<file path="config.mk">
export PLATFORM = ihp-sg13g2
export DESIGN_NAME = window_read_arbiter
export DESIGN_NICKNAME = d
export VERILOG_FILES = /design/src/rtl/window_read_arbiter.sv
export SDC_FILE = /design/constraint.sdc
export NUM_CORES = 1
export LEC_CHECK = 0
export ABC_AREA = 0
export BUFFER_PORTS_ARGS = -buffer_cell sg13g2_buf_2
export CORE_MARGIN = 24
export CORE_UTILIZATION = 41
export CTS_CLUSTER_DIAMETER = 30
export DETAILED_ROUTE_END_ITERATION = 16
export MAX_ROUTING_LAYER = Metal4
export PLACE_DENSITY = 0.76
export SYNTH_ARGS = -nofsm -noshare
export SYNTH_HDL_FRONTEND = slang
export SYNTH_SLANG_ARGS = --single-unit
</file>
<file path="constraint.sdc">
create_clock -name clk -period 1 [get_ports clk]
set_clock_uncertainty 0.05 [all_clocks]
set_input_delay 0.1 -clock clk [delete_from_list [all_inputs] [get_ports clk]]
set_output_delay 0.1 -clock clk [all_outputs]
set_load 0.005 [all_outputs]
</file>
<file path="src/rtl/window_read_arbiter.sv">
// Round-robin arbiter for the match-engine window buffer read port.
// Grants at most one read per cycle, tracks the requester of each read
// through a tag pipeline that advances with buf_read_enable, and returns
// data/unsafe to the originating requester. Issues flush reads to drain
// results when nobody is requesting.

`ifndef ADDR_WIDTH
`define ADDR_WIDTH 32
`endif
`ifndef MATCH_PU_WIDTH
`define MATCH_PU_WIDTH 8
`endif

module window_read_arbiter #(
    parameter int unsigned NUM_REQ   = 4,
    parameter int unsigned REQ_IDX_W = 2,
    // Must be at least 2: the last stage never needs a further shift.
    parameter int unsigned READ_LAT  = 4
) (
    input  logic                              clk,
    input  logic                              rst,
    input  logic [NUM_REQ-1:0]                req_valid,
    input  logic [NUM_REQ*`ADDR_WIDTH-1:0]    req_addr,
    output logic [NUM_REQ-1:0]                req_ready,
    input  logic                              grant_hold,
    output logic [NUM_REQ-1:0]                resp_valid,
    output logic [`MATCH_PU_WIDTH*8-1:0]      resp_data,
    output logic                              resp_unsafe,
    output logic                              buf_read_enable,
    output logic [`ADDR_WIDTH-1:0]            buf_read_address,
    input  logic [`MATCH_PU_WIDTH*8-1:0]      buf_read_data,
    input  logic                              buf_read_unsafe,
    output logic                              busy
);

    localparam int unsigned AW = `ADDR_WIDTH;

    // Round-robin pointer: index of the last granted requester.
    logic [REQ_IDX_W-1:0] rr_q, rr_d;

    // Last issued address, replayed on flush reads.
    logic [AW-1:0] addr_q, addr_d;

    // Tag pipeline: one {valid, idx} per outstanding buffer read stage.
    logic [READ_LAT-1:0]  tag_vld_q, tag_vld_d;
    logic [REQ_IDX_W-1:0] tag_idx_q [READ_LAT];
    logic [REQ_IDX_W-1:0] tag_idx_d [READ_LAT];

    // Set on every pipeline shift; keeps a parked last-stage tag from
    // strobing resp_valid more than once.
    logic fresh_q, fresh_d;

    logic                 grant_vld;
    logic [REQ_IDX_W-1:0] grant_idx;
    logic [REQ_IDX_W-1:0] cand;
    logic [AW-1:0]        grant_addr;
    logic                 inflight_any;
    logic                 resp_pending;

    // Round-robin search starting one past the last grant; the index wraps
    // naturally because NUM_REQ is a power of two.
    always_comb begin
        grant_vld = 1'b0;
        grant_idx = '0;
        cand      = '0;
        req_ready = '0;
        if (!grant_hold) begin
            for (int unsigned k = 1; k <= NUM_REQ; k++) begin
                cand = rr_q + REQ_IDX_W'(k);
                if (!grant_vld && req_valid[cand]) begin
                    grant_vld = 1'b1;
                    grant_idx = cand;
                end
            end
        end
        if (grant_vld) begin
            req_ready[grant_idx] = 1'b1;
        end
    end

    assign grant_addr = req_addr[grant_idx*AW +: AW];

    // A tag in the last stage already has its data at the buffer outputs,
    // so only the earlier stages need further read_enable edges.
    assign inflight_any = |tag_vld_q[READ_LAT-2:0];

    assign buf_read_enable  = grant_vld | inflight_any;
    assign buf_read_address = grant_vld ? grant_addr : addr_q;

    // Next-state for pointer, address register, tag pipeline and fresh bit.
    always_comb begin
        rr_d      = rr_q;
        addr_d    = addr_q;
        tag_vld_d = tag_vld_q;
        tag_idx_d = tag_idx_q;
        fresh_d   = buf_read_enable;
        if (grant_vld) begin
            rr_d   = grant_idx;
            addr_d = grant_addr;
        end
        if (buf_read_enable) begin
            tag_vld_d[0] = grant_vld;
            tag_idx_d[0] = grant_idx;
            for (int unsigned s = 1; s < READ_LAT; s++) begin
                tag_vld_d[s] = tag_vld_q[s-1];
                tag_idx_d[s] = tag_idx_q[s-1];
            end
        end
    end

    // State registers with synchronous reset; reset drops in-flight reads.
    always_ff @(posedge clk) begin
        if (rst) begin
            rr_q      <= REQ_IDX_W'(NUM_REQ - 1);
            addr_q    <= '0;
            tag_vld_q <= '0;
            fresh_q   <= 1'b0;
            for (int unsigned s = 0; s < READ_LAT; s++) begin
                tag_idx_q[s] <= '0;
            end
        end else begin
            rr_q      <= rr_d;
            addr_q    <= addr_d;
            tag_vld_q <= tag_vld_d;
            fresh_q   <= fresh_d;
            tag_idx_q <= tag_idx_d;
        end
    end

    assign resp_pending = fresh_q & tag_vld_q[READ_LAT-1];

    // Response steering: strobe the owner of the last-stage tag once.
    always_comb begin
        resp_valid = '0;
        if (resp_pending) begin
            resp_valid[tag_idx_q[READ_LAT-1]] = 1'b1;
        end
    end

    assign resp_data   = buf_read_data;
    assign resp_unsafe = buf_read_unsafe;

    // Include the response cycle so busy covers every undelivered read.
    assign busy = inflight_any | resp_pending | (|req_valid);

endmodule

</file>
Word level (Yosys, flattened, before mapping) --
Index checks and enable logic that the tools add are counted.
Storage, ports and cells: bits in registers 47, bits in latches 0, memory bits (writable) 0, bits in read-only memories 0, input port bits 200, output and inout port bits 107, logic and storage cells 62, memories kept 0
Operators by class: add/subtract/negate cells 3, $mul 0, divide/modulo/power cells 0, $lt $le $gt $ge 8, equality and inequality tests 0, shift operators 1, mux-type cells 28, bitwise operators 4, reduce and logical (&&, ||, !) cells 10
Operators by type and width (count):
- $shiftx A128 B8 Y32 | 1
- $mux W32 | 1
- $lt A2 B3 Y1 const B | 6
- $mux W1 | 14
- $mux W2 | 5
- $bmux W1 S2 | 4
- $mux W4 | 2
- $logic_and A1 B1 Y1 | 5
- $add A2 B2 Y2 const B | 2
- $demux W1 S2 | 2
- $ge A2 B1 Y1 const B | 2
- $reduce_or A4 Y1 | 1
- $logic_not A1 Y1 | 3
- $or A1 B1 Y1 | 3
- $reduce_or A3 Y1 | 1
- $add A2 B1 Y2 const B | 1
- $and A1 B1 Y1 | 1

Depth between registers and ports, before layout --
depth after elaboration 22, mapped depth 8, depth with buffers taken out 6

Least setup slack after synthesis --
No wires, ideal clock.
path kind register to register, from reg rr_q[0], to reg addr_q[25], setup time 0.136 ns, arrival 0.927 ns, required time 0.814 ns, path slack -0.113 ns, cell stages (with the launch flop) 8, buffers on the path 2, clock period less this slack 1.113 ns, path through dfrbpq_1 nand2b_1 nand3_1 a21o_1 buf_8 buf_8 a221oi_1 a221oi_1
Between the ends: word-level cells in the longest chain between the ends 19, elaborated cells between the ends (all ways) 32, classes of those cells add/sub: 3; shift: 1; mux: 22; reduce/logical: 6
RTL lines:
- start: declaration | line 39 | logic [REQ_IDX_W-1:0] rr_q, rr_d;
- start signal: assignment | line 114 | rr_q <= REQ_IDX_W'(NUM_REQ - 1);
- start signal: assignment | line 122 | rr_q <= rr_d;
- $add A2 B1 Y2 | line 69 | cand = rr_q + REQ_IDX_W'(k);
- $bmux W1 S2 | line 70 | if (!grant_vld && req_valid[cand]) begin
- $mux W1 (not written as such) | line 70
- $mux W1 | line 70
- $mux W1 | line 67 | if (!grant_hold) begin
- $logic_not A1 Y1 | line 70
- $logic_and A1 B1 Y1 | line 70
- $mux W1 | line 70
- [3 not listed]
- $mux W1 | line 70
- $mux W1 | line 67
- $logic_not A1 Y1 | line 70
- $logic_and A1 B1 Y1 | line 70
- $mux W2 | line 70
- $mux W2 | line 67
- $shiftx A128 B8 Y32 | line 81 | assign grant_addr = req_addr[grant_idx*AW +: AW];
- $mux W32 (*)
- end signal: assignment | line 123 | addr_q <= addr_d;
- end: declaration | line 42 | logic [AW-1:0] addr_q, addr_d;
Mark *: on every way between the ends. The rest lies on a longest branch, timed or not. The select of a mux whose other input is x is not followed. A chain may end at the register's enable or synchronous reset.

Worst setup path after layout --
from reg rr_q[0], to out buf_read_address[5]
Between the ends: word-level cells in the longest chain between the ends 19, elaborated cells between the ends (all ways) 32, classes of those cells add/sub: 3; shift: 1; mux: 22; reduce/logical: 6
RTL lines:
- $add A2 B1 Y2 | line 69
- $bmux W1 S2 | line 70
- $mux W1 (not written as such) | line 70
- $mux W1 | line 70
- $mux W1 | line 67
- $logic_not A1 Y1 | line 70
- $logic_and A1 B1 Y1 | line 70
- $mux W1 | line 70
- [3 not listed]
- $mux W1 | line 70
- $mux W1 | line 67
- $logic_not A1 Y1 | line 70
- $logic_and A1 B1 Y1 | line 70
- $mux W2 | line 70
- $mux W2 | line 67
- $shiftx A128 B8 Y32 | line 81
- $mux W32 (*)
- end: declaration | line 30 | output logic [`ADDR_WIDTH-1:0] buf_read_address,
Marks and branches as above.

==> metrics.cfg <==
[run_status]
status = complete, but fails checks
failed_checks = negative setup slack

[drt]
metal4_wirelength_um = 1880
drt-metal2-wl_um = 12500
antenna_left = 0
remaining_drc_errors = 0
first_pass_iters = 5
drt_first_iter_violations = 345
dr_wl_metal3_um = 12000
vias = 5379
wl_per_cell_um = 29.6
wirelength_um = 26400
via_per_inst = 6.02

[yosys]
ys_seq_area_frac = 0.310
synth_area_um2 = 7430
synth_seq_cells = 47
synth_compound_area_frac = 0.312
yosysWarnings = 1
yosys.area_share.simple = 0.149
yosysUniqueCellTypes = 25
netlist_instances = 563
synthMuxAreaShare = 0
synth_xor_area_frac = 0
syn_area_per_cell_um2 = 13.2
synth_comb_area_leader = compound AO/OA/AOI/OAI gates

[cells_and_area]
fill_cells = 844
syn2layout_area_growth_pct = 57.4
final_net_count = 1089
ff_latch_area_um2 = 2310
antenna_cells = 0
final_cells = 893
final_util = 0.677
drive_gt1_frac = 0.404
multi_input_area_um2 = 3760

[clock_tree]
cts.clk_slew.worst_paths_ns = 0.05
cts_tree = built
cts_sinks = 47
clk_latency_ns = 0.23
cts_max_path_buffers = 2
cts-htree-levels = 3
cts_root_buf = buf_4
numCtsBuffers = 9

[worst_setup_path]
critPathLaunchType = flop
reg2reg_from = rr_q[0]
worstPathCellList = nand2b_1 -> a221oi_1 -> nor2b_2 -> buf_2 -> buf_2 -> a221oi_1 -> a22oi_1 -> buf_2
reg2reg_depth = 12
crit_path_top_delay_cell = dfrbpq_2
reg2reg_slack_ns = -0.63
endpoint = buf_read_address[5]
r2r-end = addr_q[28]
worstPathArrival_ns = 1.52
worstPathMaxFanout = 4
criticalPathCategory = reg -> out
endpoint_kind = output port
worst_path_most_repeated_cell = buf_2
cp-startpoint = rr_q[0]
required_ns = 0.85
max_stage_delay_ns = 0.20

[sta]
worst_pin_slew_ns = 0.250
fmax_mhz = 600
setup-violations-final = 80
rsz0062_at_grt = yes
drv_fanout = 0
slew_headroom = 0.900
hold_violations = 0
drv_slew = 0
min_period_ns = 1.67
fin_ws_ns = -0.667
period_share = 1.67
setup_tns_ns = -34.01

[global_route]
top_usage_layer = Metal2
grt_util_metal3 = 0.160
grt_pass1_wl_um = 37400
grt_max_degree = 9
grt_pass1_vias = 5249
metal2_usage = 0.234
antenna_found_initial = 0
overflow = 0
use_metal4 = 0.0115
grtUsageTotal = 0.138

[power_and_ir_drop]
ir_drop_v = 0.00821
p_total_uw = 5770
power.density_nw_per_um2 = 494
power.leakage_uw = 0.458

[floorplan]
num_tap_cells = 0
rows = 34
io_pins = 307
core-area_um2 = 17300
die_h_um = 183
die-area_um2 = 33300
chipWidth_um = 183
initial_core_util = 0.430

[placed_design]
io_buffers = 176
post-place-cells = 796
post-dp-hpwl_um = 20000
routabilityCongestion = 0.754

[min_path]
hold_class = in -> reg

[job]
drv_cap = 0

## synth_stat cells, drive strengths merged
cell    instances  area share
nand2b          4      0.0049
dfrbpq         47        0.31
nand2          48       0.047
a221oi         65        0.13
and4           32       0.063
nand4           1      0.0015
nor2           12       0.012
a21oi          76       0.093
nor2b           5      0.0061
nor3            6      0.0073
o21ai          33       0.040
tiehi           1     0.00098
a21o            2      0.0034
a22oi          33       0.048
nand3           3      0.0037
buf           123        0.18
and2            2      0.0024
inv            69       0.051
nand3b          1      0.0017
## worst max-delay path: cells and delay by family, from the launching register on
family / cells / cell delay, ns
compound gates: 3 / 0.53
flops: 1 / 0.20
simple gates: 2 / 0.23
buf+inv: 3 / 0.33
## final cells by class
cell class              count  area share
clock buffers              14      0.0143
clock inverters             1    0.000466
inverters                  69      0.0328
multi-input cells         323       0.322
flip-flops and latches     47       0.198
tie cells                  47      0.0292
repair buffers            392       0.404
## how the worst min path moves through the flow
stage	startpoint	endpoint	cells after the start
2_1_floorplan	grant_hold	rr_q[0]	1
3_3_place_gp	buf_read_data[14]	resp_data[14]	0
3_5_place_dp	buf_read_data[14]	resp_data[14]	0
4_1_cts	rst	addr_q[29]	2
5_1_grt	rst	addr_q[29]	2
6_report	rst	addr_q[29]	2
## where the power goes
group	total, uW	switching [uW]	internal (uW)
logic	2220	993	1230
registers	2720	28.4	2700
clock network	829	438	390
## flip-flops by register name, indices dropped and copies added (netlist names)
signal     cells
tag_idx_q      8
fresh_q        1
tag_vld_q      4
rr_q           2
addr_q        32
## routing by layer
metal   vias to the layer above  part of all wire
Metal2                     2441              0.47
Metal4                        0             0.071
Metal1                     2617                 -
Metal3                      321              0.45
Metal5                        -                 0
## timing repair
item | in CTS | in global routing
endpoints found under the setup margin | 75 | 83
hold buffers | 0 | 0
gates resized for setup | 69 | 58
pin swaps | 60 | 81
setup buffers | 68 | 49
## cells in the final DEF, fill, tap and decap left out, types with 8 or more instances in the layout
cell type  Yosys  layout
inv_1         68      68
buf_4         19      16
and4_1        32      32
nor2_1        11       8
buf_2          9     206
buf_1         80     118
a22oi_1       33      33
tiehi          1      47
nand2_1       48      45
a21oi_2        0      50
dfrbpq_1      47      43
a221oi_1      65      65
buf_16         1      17
a21oi_1       76      26
o21ai_1       33      33
buf_8         14      49
## logic make-up after synthesis
family	Yosys count
compound gates	209
buf+inv	192
flops	47
other cells	1
simple gates	114
## stage by stage
stage          worst slack [ns]  hold slack [ns]  area, um2
5_1_grt                  -0.771           0.0198      11700
2_1_floorplan           -0.0706            0.132       7990
4_1_cts                  -0.616           0.0217      11100
3_5_place_dp             -0.421            0.150       9860
3_3_place_gp             -0.341            0.150       9860
6_report                 -0.667           0.0231      11700
No activity file was read; power rests on OpenSTA's default activity.
